$ cat config.mk
export PLATFORM = ihp-sg13g2
export DESIGN_NAME = lcd_frame_receiver
export DESIGN_NICKNAME = d
export VERILOG_FILES = /design/src/rtl/lcd_frame_receiver.sv
export SDC_FILE = /design/constraint.sdc
export NUM_CORES = 1
export LEC_CHECK = 0
export ABC_AREA = 1
export BUFFER_PORTS_ARGS = -buffer_cell sg13g2_buf_2
export CORE_ASPECT_RATIO = 1.2
export CORE_MARGIN = 20
export CORE_UTILIZATION = 55
export DETAILED_ROUTE_END_ITERATION = 7
export PLACE_DENSITY = 0.83
export SLEW_MARGIN = 40
export SYNTH_ARGS = -nofsm -noshare
export SYNTH_HDL_FRONTEND = slang
export SYNTH_SLANG_ARGS = --single-unit
$ cat constraint.sdc
create_clock -name clk -period 5.4 [get_ports clk]
set_clock_uncertainty 0.15 [all_clocks]
set_input_delay 1.62 -clock clk [delete_from_list [all_inputs] [get_ports clk]]
set_output_delay 1.62 -clock clk [all_outputs]
set_load 0.05 [all_outputs]
$ cat src/rtl/lcd_frame_receiver.sv
// Receive end of the LCD panel video interface (HD, VD, DEN, R, G, B).
// Samples the stream on pixel-clock enables, rebuilds pixel coordinates and
// the RGB stream, checks line length and lines per frame, and reports a
// per-frame status. Optional feature: define LCD_RX_CHECKSUM_EN to enable
// the 24-bit per-frame pixel checksum on frame_sum (tied to 0 otherwise).
module lcd_frame_receiver #(
  parameter int unsigned H_ACTIVE = 800,
  parameter int unsigned V_ACTIVE = 480,
  parameter int unsigned CNT_W    = 11
) (
  input  logic             clk,
  input  logic             rst,
  input  logic             pix_ce,
  input  logic             hd,
  input  logic             vd,
  input  logic             den,
  input  logic [7:0]       r,
  input  logic [7:0]       g,
  input  logic [7:0]       b,
  output logic             pix_valid,
  output logic [CNT_W-1:0] pix_x,
  output logic [CNT_W-1:0] pix_y,
  output logic [23:0]      pix_rgb,
  output logic             frame_done,
  output logic             frame_ok,
  output logic             err_h,
  output logic             err_v,
  output logic [15:0]      frame_cnt,
  output logic [23:0]      frame_sum
);

  localparam logic [CNT_W-1:0] HLen   = CNT_W'(H_ACTIVE);
  localparam logic [CNT_W-1:0] VLen   = CNT_W'(V_ACTIVE);
  localparam logic [CNT_W-1:0] CntMax = {CNT_W{1'b1}};

  typedef enum logic [0:0] {StSyncWait, StActive} state_e;

  state_e           state_q, state_d;
  logic             vd_q, vd_d;
  logic             den_q, den_d;
  logic             hd_q, hd_d;
  logic [CNT_W-1:0] x_q, x_d;
  logic [CNT_W-1:0] y_q, y_d;
  logic             h_err_q, h_err_d;
  logic             pix_valid_q, pix_valid_d;
  logic [CNT_W-1:0] pix_x_q, pix_x_d;
  logic [CNT_W-1:0] pix_y_q, pix_y_d;
  logic [23:0]      pix_rgb_q, pix_rgb_d;
  logic             frame_done_q, frame_done_d;
  logic             frame_ok_q, frame_ok_d;
  logic             err_h_q, err_h_d;
  logic             err_v_q, err_v_d;
  logic [15:0]      frame_cnt_q, frame_cnt_d;

  logic vd_fall;
  logic den_fall;
  logic y_short;

  // HD is kept registered for later use; it does not influence counting.
  logic unused_hd;
  assign unused_hd = hd_q;

  // Edges are taken against the previous accepted sample, not the previous clock.
  assign vd_fall  = vd_q & ~vd;
  assign den_fall = den_q & ~den;

  // Next-state for the FSM, line/frame counters and registered outputs.
  always_comb begin
    state_d      = state_q;
    vd_d         = vd_q;
    den_d        = den_q;
    hd_d         = hd_q;
    x_d          = x_q;
    y_d          = y_q;
    h_err_d      = h_err_q;
    pix_valid_d  = 1'b0;
    pix_x_d      = pix_x_q;
    pix_y_d      = pix_y_q;
    pix_rgb_d    = pix_rgb_q;
    frame_done_d = 1'b0;
    frame_ok_d   = frame_ok_q;
    err_h_d      = err_h_q;
    err_v_d      = err_v_q;
    frame_cnt_d  = frame_cnt_q;
    y_short      = 1'b0;

    if (pix_ce) begin
      vd_d  = vd;
      den_d = den;
      hd_d  = hd;
      unique case (state_q)
        StSyncWait: begin
          if (vd_fall) begin
            state_d = StActive;
            x_d     = '0;
            y_d     = '0;
            h_err_d = 1'b0;
          end
        end
        StActive: begin
          // Line end is applied before frame end so a line closing in the
          // VD-fall sample still counts toward the old frame.
          if (den_fall) begin
            if (x_d != HLen) h_err_d = 1'b1;
            x_d = '0;
            if (y_d != CntMax) y_d = y_d + 1'b1;
          end
          if (vd_fall) begin
            y_short      = (y_d != VLen);
            frame_done_d = 1'b1;
            err_h_d      = h_err_d;
            err_v_d      = y_short;
            frame_ok_d   = ~(h_err_d | y_short);
            frame_cnt_d  = frame_cnt_q + 16'd1;
            x_d          = '0;
            y_d          = '0;
            h_err_d      = 1'b0;
          end
          // A pixel in the VD-fall sample belongs to the new frame.
          if (den) begin
            pix_valid_d = 1'b1;
            pix_x_d     = x_d;
            pix_y_d     = y_d;
            pix_rgb_d   = {r, g, b};
            if (x_d == CntMax) h_err_d = 1'b1;
            else               x_d     = x_d + 1'b1;
          end
        end
        default: state_d = StSyncWait;
      endcase
    end
  end

  // State and output registers; next-state logic already gates on pix_ce.
  always_ff @(posedge clk or posedge rst) begin
    if (rst) begin
      state_q      <= StSyncWait;
      vd_q         <= 1'b0;
      den_q        <= 1'b0;
      hd_q         <= 1'b0;
      x_q          <= '0;
      y_q          <= '0;
      h_err_q      <= 1'b0;
      pix_valid_q  <= 1'b0;
      pix_x_q      <= '0;
      pix_y_q      <= '0;
      pix_rgb_q    <= '0;
      frame_done_q <= 1'b0;
      frame_ok_q   <= 1'b0;
      err_h_q      <= 1'b0;
      err_v_q      <= 1'b0;
      frame_cnt_q  <= '0;
    end else begin
      state_q      <= state_d;
      vd_q         <= vd_d;
      den_q        <= den_d;
      hd_q         <= hd_d;
      x_q          <= x_d;
      y_q          <= y_d;
      h_err_q      <= h_err_d;
      pix_valid_q  <= pix_valid_d;
      pix_x_q      <= pix_x_d;
      pix_y_q      <= pix_y_d;
      pix_rgb_q    <= pix_rgb_d;
      frame_done_q <= frame_done_d;
      frame_ok_q   <= frame_ok_d;
      err_h_q      <= err_h_d;
      err_v_q      <= err_v_d;
      frame_cnt_q  <= frame_cnt_d;
    end
  end

  assign pix_valid  = pix_valid_q;
  assign pix_x      = pix_x_q;
  assign pix_y      = pix_y_q;
  assign pix_rgb    = pix_rgb_q;
  assign frame_done = frame_done_q;
  assign frame_ok   = frame_ok_q;
  assign err_h      = err_h_q;
  assign err_v      = err_v_q;
  assign frame_cnt  = frame_cnt_q;

`ifdef LCD_RX_CHECKSUM_EN
  logic [23:0] acc_q, acc_d;
  logic [23:0] sum_q, sum_d;

  // Checksum: the accumulator is snapshotted at frame end, then restarts with
  // any new-frame pixel carried in the same sample.
  always_comb begin
    acc_d = acc_q;
    sum_d = sum_q;
    if (pix_ce && (state_q == StActive)) begin
      if (vd_fall) begin
        sum_d = acc_q;
        acc_d = '0;
      end
      if (den) acc_d = acc_d + {r, g, b};
    end
  end

  // Checksum registers.
  always_ff @(posedge clk or posedge rst) begin
    if (rst) begin
      acc_q <= '0;
      sum_q <= '0;
    end else begin
      acc_q <= acc_d;
      sum_q <= sum_d;
    end
  end

  assign frame_sum = sum_q;
`else
  assign frame_sum = 24'h0;
`endif

endmodule

==> out/qor.csv, run 1 <==
metric,value,unit
postCtsSetupRepairBufs,0,
cp_slowest_stage_delay,0.25,ns
die_y,170,µm
drt-metal2-wl,7370,µm
clk_pin_slew,0.04,ns
path_cells,buf_2 -> inv_1 -> nand2_2 -> nand3_1 -> nor3_2 -> nand3_1 -> nor3_2 -> nand2_2 -> o21ai_1 -> nand2_1 -> o21ai_1,
io_pins,121,
min-delay-start,frame_cnt[15]$_DFFE_PP0P_,
cp-start-kind,input port,
leakage,0.323,µW
cts_tree,built,
hold_viol,0,
start_util,57.6,%
fin_setup_tns,0,ns
post-route-util,68.1,%
vdd_ir_drop_max,2020,µV
synth_top_area_share,58.7,%
slew_headroom,84.4,%
period_minus_slack,3.13,ns
r2r_setup_slack,3.51,ns
grt_pass1_vias,3431,
finalMaxSlewViolations,0,
num_antenna_cells,0,
cp.arrival,3.18,ns
drtIter0Drc,165,
outcome,"complete, but fails checks",
syn_avg_cell_area,17.7,µm²
yosys.area.top_type,dfrbpq_1,
routed_wl,14300,µm
fanout_violations,1,
place_congestion,0.532,
synth_area_leaders,"dfrbpq_1 59%, mux2_1 6.8%, nand2_1 6.0%",
grt_setup_unrepaired,false,
cts_max_path_buffers,2,
die_x,148,µm
fin_nets,603,
critical_path_class,input port to register,
num_vias,3321,
r2r_start,vd_q$_DFFE_PP0P_,
ctsResizeCount,0,
p_per_area,186,nW/µm²
ctsHoldBuffers,0,
syn_area,7760,µm²
cts_buffers,17,
port_buffers,95,
synth_seq_area_share,58.7,%
ant_nets,0,
violations,fanout limit,
htree_num_levels,4,
hold_class,register to register,
synth_seq_cells,93,
drcViolationCount,0,
dieArea,25300,µm²
drv_cap,0,
fin_crit_sh,57.9,%
numClockSinks,93,
end_kind,register,
layout-drive-gt1-share,21.8,%
setup_viol,0,
grt_pass1_wl,22200,µm
wl_metal3,6450,µm
yosysWarnings,1,
wl_per_cell,24.9,µm
synth_cells,439,
clock_latency,0.33,ns
yosys.cell_types.count,27,
antenna_found_initial,0,
core-area,13500,µm²
slowest_stage,nor3_2,
critPathLaunch,den,
via_per_inst,5.79,
wl_metal4,478,µm
fp-row-count,33,
cts_root_buffer,buf_4,
cp.required,5.45,ns
post-dp-hpwl,11500,µm
synthToLayoutAreaGrowth,18.2,%
dr.pass1.iters,4,
grt_max_degree,17,
grt_use_total,7.79,%
power,1700,µW
critPathMaxFanout,7,
max_freq,320,MHz
n_tap_cell,0,
tightest_slew,0.391,ns
grt_overflow,0,
## Yosys cell counts
cell type  number
xnor2_1        16
a21o_1          4
a22oi_1         1
o21ai_1        41
nor4_1          4
nand2b_1        7
inv_4           2
nor2_2          2
xor2_1          3
and3_1          1
nand3_1        18
nor3_1         10
a21oi_2         1
inv_1          40
a21oi_1        18
buf_1          34
inv_2           1
nand2_2         4
nor2b_1         9
nand3b_1        1
mux2_1         29
nand2_1        64
tielo           1
nor2_1         29
nor3_2          3
dfrbpq_1       93
nand4_1         3
## cells in the final DEF, fill, tap and decap left out, types with 7 or more instances in the layout
master / n
buf_2: 95
dfrbpq_1: 93
nand2_1: 64
inv_1: 43
o21ai_1: 41
buf_1: 31
nor2_1: 29
mux2_1: 29
tielo: 24
a21oi_1: 18
nand3_1: 18
xnor2_1: 16
buf_8: 16
nor3_1: 10
nor2b_1: 9
nand2b_1: 7
## through the flow
step / area, µm² / hold slack (ns) / setup WS, ns / cells
detailed placement: 8770 / 0.125 / 1.98 / 554
CTS: 9180 / 0.135 / 2.32 / 574
global placement: 8770 / 0.122 / 2.07 / 554
floorplan: 7930 / 0.116 / 1.82 / 462
finish: 9180 / 0.133 / 2.27 / 574
global route: 9180 / 0.160 / 2.18 / 574
## report_power, final
| part | internal, µW | switching (µW) | total (µW) |
|---|---|---|---|
| combinational | 79.1 | 192 | 271 |
| sequential | 1010 | 28.3 | 1040 |
| clock | 225 | 167 | 392 |
## flip-flops by register name, summed over array words and instances (netlist names), 11 cells and up
name	cells
frame_cnt	16
pix_rgb	24
pix_x	11
pix_y	11
y_q	11
x_q	11
## final cells by class
cell class | count | area [µm²]
Clock buffer | 17 | 392
Clock inverter | 3 | 16.3
Fill cell | 642 | 4300
Inverter | 43 | 247
Multi-Input combinational cell | 268 | 2700
Sequential cell | 93 | 4560
Tie cell | 24 | 174
Timing Repair Buffer | 126 | 1090
## worst max-delay path: cells and delay by family
kind | cells | cell delay (ns)
compound gates | 2 | 0.14
buf+inv | 2 | 0.21
simple gates | 7 | 1.22
## path summary, 6_finish.rpt
check | depth (start not counted) | to
max reg2reg | 9 | x_q[7]$_DFFE_PP0P_
min reg2reg | 1 | frame_cnt[15]$_DFFE_PP0P_
min in group asynchronous | 2 | pix_rgb[14]$_DFFE_PP0P_
max | 11 | x_q[7]$_DFFE_PP0P_
max in group asynchronous | 6 | pix_y[10]$_DFFE_PP0P_
min | 1 | frame_cnt[15]$_DFFE_PP0P_
## logic make-up after synthesis
group | synth area share (%)
flops | 58.7
simple gates | 16.6
xor+xnor | 3.55
mux | 6.78
other cells | 0.0935
buf+inv | 6.36
compound gates | 7.88
## per-layer routing
layer / part of all wire [%] / vias up / track usage [%]
Metal5: 0 / - / 0
Metal4: 3.3 / 0 / 0.0736
Metal3: 45 / 101 / 12.3
Metal2: 52 / 1482 / 19.6
Metal1: - / 1738 / -
Note: power is estimated with default switching activity, not from simulation.
==> inputs of run 2 (changes only) <==
--- a/config.mk
+++ b/config.mk
@@ -9,9 +9,9 @@
 export BUFFER_PORTS_ARGS = -buffer_cell sg13g2_buf_2
 export CORE_ASPECT_RATIO = 1.2
 export CORE_MARGIN = 20
-export CORE_UTILIZATION = 55
+export CORE_UTILIZATION = 48
 export DETAILED_ROUTE_END_ITERATION = 7
-export PLACE_DENSITY = 0.83
+export PLACE_DENSITY = 0.77
 export SLEW_MARGIN = 40
 export SYNTH_ARGS = -nofsm -noshare
 export SYNTH_HDL_FRONTEND = slang
==> constraint.sdc (replaced) <==
create_clock -name clk -period 2.87 [get_ports clk]
set_clock_uncertainty 0.15 [all_clocks]
set_input_delay 0.861 -clock clk [delete_from_list [all_inputs] [get_ports clk]]
set_output_delay 0.861 -clock clk [all_outputs]
set_load 0.05 [all_outputs]
==> out/qor.csv, run 2 (synthesis results as in run 1) <==
metric,value,unit,change
grt_setup_unrepaired,false,,
cp_num_buf_inv,3,,+1
wl_metal3,6990,µm,+8.4%
cts_buffers,17,,unchanged
vdd_ir_drop_max,4290,µV,+110%
hold_viol,0,,unchanged
postCtsSetupRepairBufs,0,,unchanged
final_common_cell,buf_2,,
p_sw,732,µW,+89%
critPathTopFamily,simple AND/OR/NAND/NOR gates,,
fin_setup_tns,0,ns,unchanged
drcViolationCount,0,,unchanged
routed_wl,15100,µm,+5.5%
htree_num_levels,4,,unchanged
largest_register_ffs,24,,unchanged
fp-row-count,36,,+9.1%
power_frac_comb,16.0,%,about the same
die_x,156,µm,+5.1%
fanout_violations,1,,unchanged
grt_pass1_wl,23200,µm,+4.4%
p_sw_share,22.8,%,+0.10 points
cp.required,2.93,ns,-2.52 ns
fin_hold_ws,0.132,ns,-0.000774 ns
placed_cell_area,8790,µm²,+0.21%
num-fill-cells,820,,+28%
critPathMaxFanout,7,,unchanged
slowest_stage,nor3_2,,
dieArea,28000,µm²,+11%
grt_use_total,7.43,%,-0.35 points
cts_root_buffer,buf_4,,
clock_latency,0.34,ns,about the same
cts_tree,built,,
worstHoldPathCells,1,,unchanged
numClockSinks,93,,unchanged
via_per_inst,5.91,,+2.1%
start_util,49.3,%,-8.3 points
tightest_slew,0.378,ns,-0.0134 ns
slew_headroom,84.9,%,+0.53 points
violations,fanout limit,,
dr.pass1.iters,4,,unchanged
reg2reg_depth,8,,-1
seqPwrFrac,61.1,%,about the same
core-area,15700,µm²,+17%
grt_overflow,0,,unchanged
r2r_setup_slack,1.03,ns,-2.48 ns
ctsHoldBuffers,0,,unchanged
grt_max_degree,17,,unchanged
clk_pin_slew,0.03,ns,about the same
setup_viol,0,,unchanged
drv_cap,0,,unchanged
ctsResizeCount,0,,unchanged
antenna_found_initial,0,,unchanged
critical_path_class,input port to register,,
period_minus_slack,2.36,ns,
io_pins,121,,unchanged
cp_slowest_stage_delay,0.23,ns,-0.02 ns
p_clk_share,22.9,%,about the same
drt-metal2-wl,7530,µm,+2.2%
num_antenna_cells,0,,unchanged
end_kind,register,,
internal_power,2480,µW,+88%
min-delay-start,frame_cnt[15]$_DFFE_PP0P_,,
cts_max_path_buffers,2,,unchanged
cp.arrival,2.42,ns,-0.76 ns
hold_class,register to register,,
route.top_layer_used,Metal4,,
r2r-end,err_v$_DFFE_PP0P_,,
num_vias,3404,,+2.5%
die_y,179,µm,+5.4%
max_freq,424,MHz,
outcome,"complete, but fails checks",,
power,3210,µW,+88%
layout-drive-gt1-share,22.0,%,+0.27 points
min_to,frame_cnt[15]$_DFFE_PP0P_,,
p_per_area,349,nW/µm²,+88%
r2r_start,y_q[2]$_DFFE_PP0P_,,
wl_metal4,567,µm,+19%
port_buffers,95,,unchanged
path_cells,buf_2 -> inv_1 -> nand2_2 -> nand3_1 -> nor3_2 -> nand3_1 -> nor3_2 -> nand2_2 -> inv_4 -> o21ai_1 -> o21ai_1,,
finalInstanceArea,9190,µm²,+0.20%
finalMaxSlewViolations,0,,unchanged
wl_per_cell,26.2,µm,+5.2%
n_tap_cell,0,,unchanged
fin_crit_sh,82.2,%,
fin_nets,605,,+0.33%
drtIter0Drc,211,,+28%
synthToLayoutAreaGrowth,18.5,%,
place_congestion,0.522,,-1.8%
cp-start-kind,input port,,
leakage,0.466,µW,+44%
grt_pass1_vias,3421,,-0.29%
ant_nets,0,,unchanged
layout_common_cells,"97 x buf_2, 93 x dfrbpq_1, 64 x nand2_1, 43 x inv_1, 41 x o21ai_1",,
post-dp-hpwl,11900,µm,+3.9%
[run 2: power by group through the flow]
stage               clock network, µW  logic, µW  registers [µW]
detailed placement                  0        512            1980
global route                      791        543            1970
CTS                               748        515            1960
global placement                    0        509            1970
finish                            737        513            1960
floorplan                           0        167            2170
[run 2: final cells by class]
class | instances | area, µm² | area share (%)
repair buffers | 128 | 1100 | 12.0
clock buffers | 17 | 392 | 4.26
tie cells | 24 | 174 | 1.89
clock inverters | 3 | 16.3 | 0.178
multi-input cells | 268 | 2700 | 29.4
flip-flops and latches | 93 | 4560 | 49.6
inverters | 43 | 247 | 2.68
[run 2: through the flow]
| stage | utilization [%] | worst slack [ns] | instances |
|---|---|---|---|
| finish | 58.4 | 0.511 | 576 |
| global route | 58.4 | 0.394 | 576 |
| CTS | 58.4 | 0.531 | 576 |
| detailed placement | 55.8 | 0.211 | 556 |
| global placement | 55.8 | 0.290 | 556 |
| floorplan | - | 0.0463 | 462 |
[run 2: worst max-delay path by stage]
stage | from | endpoint | slack [ns] | depth (start not counted)
6_report | den | x_q[5]$_DFFE_PP0P_ | 0.51 | 11
5_1_grt | den | x_q[6]$_DFFE_PP0P_ | 0.39 | 11
4_1_cts | den | x_q[5]$_DFFE_PP0P_ | 0.53 | 11
3_5_place_dp | den | x_q[5]$_DFFE_PP0P_ | 0.21 | 11
3_3_place_gp | den | x_q[9]$_DFFE_PP0P_ | 0.29 | 11
2_1_floorplan | rst | den_q$_DFFE_PP0P_ | 0.05 | 1
[run 2: routing by layer]
metal	vias up	GRT usage [%]
Metal1	1737	-
Metal3	96	11.9
Metal2	1571	18.5
Metal5	-	0
Metal4	0	0.201
==> inputs of run 3 (changes only) <==
--- a/config.mk
+++ b/config.mk
@@ -5,13 +5,13 @@
 export SDC_FILE = /design/constraint.sdc
 export NUM_CORES = 1
 export LEC_CHECK = 0
-export ABC_AREA = 1
+export ABC_AREA = 0
 export BUFFER_PORTS_ARGS = -buffer_cell sg13g2_buf_2
 export CORE_ASPECT_RATIO = 1.2
 export CORE_MARGIN = 20
-export CORE_UTILIZATION = 48
+export CORE_UTILIZATION = 54
 export DETAILED_ROUTE_END_ITERATION = 7
-export PLACE_DENSITY = 0.77
+export PLACE_DENSITY = 0.81
 export SLEW_MARGIN = 40
 export SYNTH_ARGS = -nofsm -noshare
 export SYNTH_HDL_FRONTEND = slang
==> constraint.sdc (replaced) <==
create_clock -name clk -period 2.2 [get_ports clk]
set_clock_uncertainty 0.15 [all_clocks]
set_input_delay 0.66 -clock clk [delete_from_list [all_inputs] [get_ports clk]]
set_output_delay 0.66 -clock clk [all_outputs]
set_load 0.05 [all_outputs]
==> out/qor.csv, run 3 <==
metric,value,unit,change
outcome,"complete, but fails checks",,
violations,fanout limit,,
wl_metal3,6730,µm,-3.8%
via_per_inst,6.09,,+3.1%
cts_root_buffer,buf_4,,
dieArea,26000,µm²,-7.1%
period_minus_slack,1.83,ns,
start_util,56.1,%,+6.8 points
numClockSinks,93,,unchanged
die_y,173,µm,-3.7%
synth_seq_area_share,57.5,%,-1.2 points
setup_viol,0,,unchanged
worstHoldPathCells,2,,+1
num-fill-cells,683,,-17%
yosys.cell_types.count,32,,+19%
postCtsSetupRepairBufs,0,,unchanged
fin_nets,606,,+0.17%
p_sw_share,21.9,%,-0.89 points
htree_num_levels,4,,unchanged
fin_setup_tns,0,ns,unchanged
p_per_area,436,nW/µm²,+25%
r2r_start,y_q[0]$_DFFE_PP0P_,,
fin_cells,577,,+0.17%
leakage,0.352,µW,-24%
largest_register_ffs,24,,unchanged
r2r_setup_slack,0.54,ns,-0.49 ns
yosys.area.top_type,dfrbpq_1,,
synth_cells,433,,-1.4%
internal_power,3200,µW,+29%
synth_compound_area_share,10.9,%,+3.1 points
critical_path_class,input port to register,,
layout-drive-gt1-share,21.5,%,-0.56 points
p_clk_share,23.3,%,+0.4 points
synth_top_area_share,57.5,%,-1.2 points
cp.required,2.26,ns,-0.67 ns
min_to,pix_x[8]$_DFFE_PP0P_,,
port_buffers,95,,unchanged
synth_area_leaders,"dfrbpq_1 58%, mux2_1 6.2%, o21ai_1 4.4%",,
fp-row-count,34,,-5.6%
yosysMostFrequentCell,dfrbpq_1,,
drt-metal2-wl,8330,µm,+11%
layout_common_cells,"99 x buf_2, 93 x dfrbpq_1, 40 x buf_1, 38 x nand2_1, 38 x o21ai_1",,
clk_pin_slew,0.03,ns,about the same
min-delay-start,pix_x[8]$_DFFE_PP0P_,,
dr.pass1.iters,4,,unchanged
wl_metal4,643,µm,+13%
vdd_ir_drop_max,4500,µV,+4.7%
yosysWarnings,1,,unchanged
r2r-end,pix_y[8]$_DFFE_PP0P_,,
cts_max_path_buffers,2,,unchanged
ctsHoldBuffers,0,,unchanged
fin_crit_sh,83.0,%,
wl_per_cell,27.2,µm,+3.9%
power_frac_comb,14.8,%,-1.2 points
antenna_found_initial,0,,unchanged
grt_use_total,8.28,%,+0.84 points
grt_overflow,0,,unchanged
dp_cells,557,,+0.18%
die_x,151,µm,-3.5%
end_kind,register,,
core-area,14100,µm²,-10%
max_freq,548,MHz,
synth_seq_cells,93,,unchanged
muxShareOfSynthArea,6.19,%,-0.59 points
tightest_slew,0.511,ns,+0.134 ns
slew_headroom,79.6,%,-5.3 points
cp-start-kind,input port,,
drv_cap,0,,unchanged
ant_nets,0,,unchanged
p_sw,896,µW,+22%
grt_setup_unrepaired,false,,
synthToLayoutAreaGrowth,18.6,%,
grt_pass1_wl,23900,µm,+3.3%
yosys.area_share.simple,16.2,%,-0.43 points
grt_pass1_vias,3595,,+5.1%
grt_max_degree,17,,unchanged
critPathMaxFanout,8,,+1
place_congestion,0.528,,+1.1%
ctsResizeCount,0,,unchanged
final_common_cell,buf_2,,
syn_area,7920,µm²,+2.1%
num_vias,3516,,+3.3%
num_antenna_cells,0,,unchanged
synth_common_cells,"93 x dfrbpq_1, 38 x nand2_1, 38 x o21ai_1, 35 x buf_1, 27 x mux2_1",,
cts_buffers,17,,unchanged
hold_class,register to register,,
synth_comb_area_leader,simple AND/OR/NAND/NOR gates,,
n_tap_cell,0,,unchanged
hold_viol,0,,unchanged
synth_xor_area_share,3.48,%,-0.071 points
ys.flop_type,dfrbpq_1,,
clock_latency,0.34,ns,about the same
post-dp-hpwl,12500,µm,+4.9%
drtIter0Drc,358,,+70%
io_pins,121,,unchanged
finalMaxSlewViolations,0,,unchanged
syn_avg_cell_area,18.3,µm²,+3.5%
cp.arrival,1.88,ns,-0.54 ns
reg2reg_depth,5,,-3
seqPwrFrac,61.9,%,+0.8 points
routed_wl,15700,µm,+4.1%
fanout_violations,1,,unchanged
cts_tree,built,,
drcViolationCount,0,,unchanged
run 3: cell types whose count changed in the layout (fill, tap and decap cells not counted), sizes merged, moves of 6 or more:
| cell | delta |
|---|---|
| inv | -18 |
| a21o | +9 |
| nor2 | -7 |
| nand2 | -29 |
| nor3 | +7 |
| nand3 | -7 |
| nand4 | +9 |
| buf | +12 |
| a22oi | +16 |
| and2 | +6 |
run 3: power by group through the flow:
stage / registers [µW] / clock network [µW] / logic, µW
after global routing: 2550 / 1030 / 640
after floorplan: 2770 / 0 / 210
after CTS: 2540 / 974 / 609
after detailed placement: 2560 / 0 / 607
final: 2540 / 953 / 606
after global placement: 2550 / 0 / 594
run 3: logic make-up (layout without fill, tap and decap cells):
kind of cell / after synthesis / count (layout)
DFF: 93 / 93
xor gates and xnor gates: 19 / 19
muxes: 27 / 27
other: 1 / 24
buffers and inverters: 64 / 185
and+or+nand+nor: 142 / 142
AOI/OAI and AO/OA: 87 / 87
run 3: final cells by class:
class,instances,area [µm²],area share [%]
clock inverter,3,16.3,0.174
tie,24,174,1.85
timing repair buffer,140,1200,12.8
inverter,25,138,1.47
multi-input combinational,275,2920,31.0
sequential,93,4560,48.5
clock buffer,17,392,4.17
run 3: metrics by stage:
step	utilization [%]	instance area, µm²	hold slack, ns	power [µW]	setup slack (ns)
floorplan	-	8090	0.112	2980	0.360
global placement	63.6	8990	0.121	3150	0.137
detailed placement	63.6	8990	0.125	3170	0.0812
CTS	66.5	9390	0.135	4120	0.428
global route	66.5	9390	0.153	4220	0.286
finish	66.5	9390	0.133	4090	0.374
run 3: worst max-delay path by stage:
stage / startpoint / endpoint / depth (start not counted)
5_1_grt: den / pix_y[8]$_DFFE_PP0P_ / 6
4_1_cts: den / pix_y[8]$_DFFE_PP0P_ / 6
6_report: den / pix_y[8]$_DFFE_PP0P_ / 6
3_3_place_gp: den / pix_y[8]$_DFFE_PP0P_ / 6
3_5_place_dp: den / pix_y[8]$_DFFE_PP0P_ / 6
2_1_floorplan: pix_ce / frame_cnt[9]$_DFFE_PP0P_ / 6
run 3: layer usage:
metal   vias to the layer above  part of all wire (%)  global-route usage (%)
Metal5                        -                 0.070                       0
Metal4                        2                   4.1                   0.180
Metal3                      108                    43                    12.1
Metal2                     1586                    53                    22.0
Metal1                     1820                     -                       -
run 3: worst max-delay path, cell delays in order:
cell      delay (ns)
buf_2           0.07
nand3b_1        0.27
nor4_1          0.51
a22oi_1         0.18
nor2b_1         0.11
o21ai_1         0.07
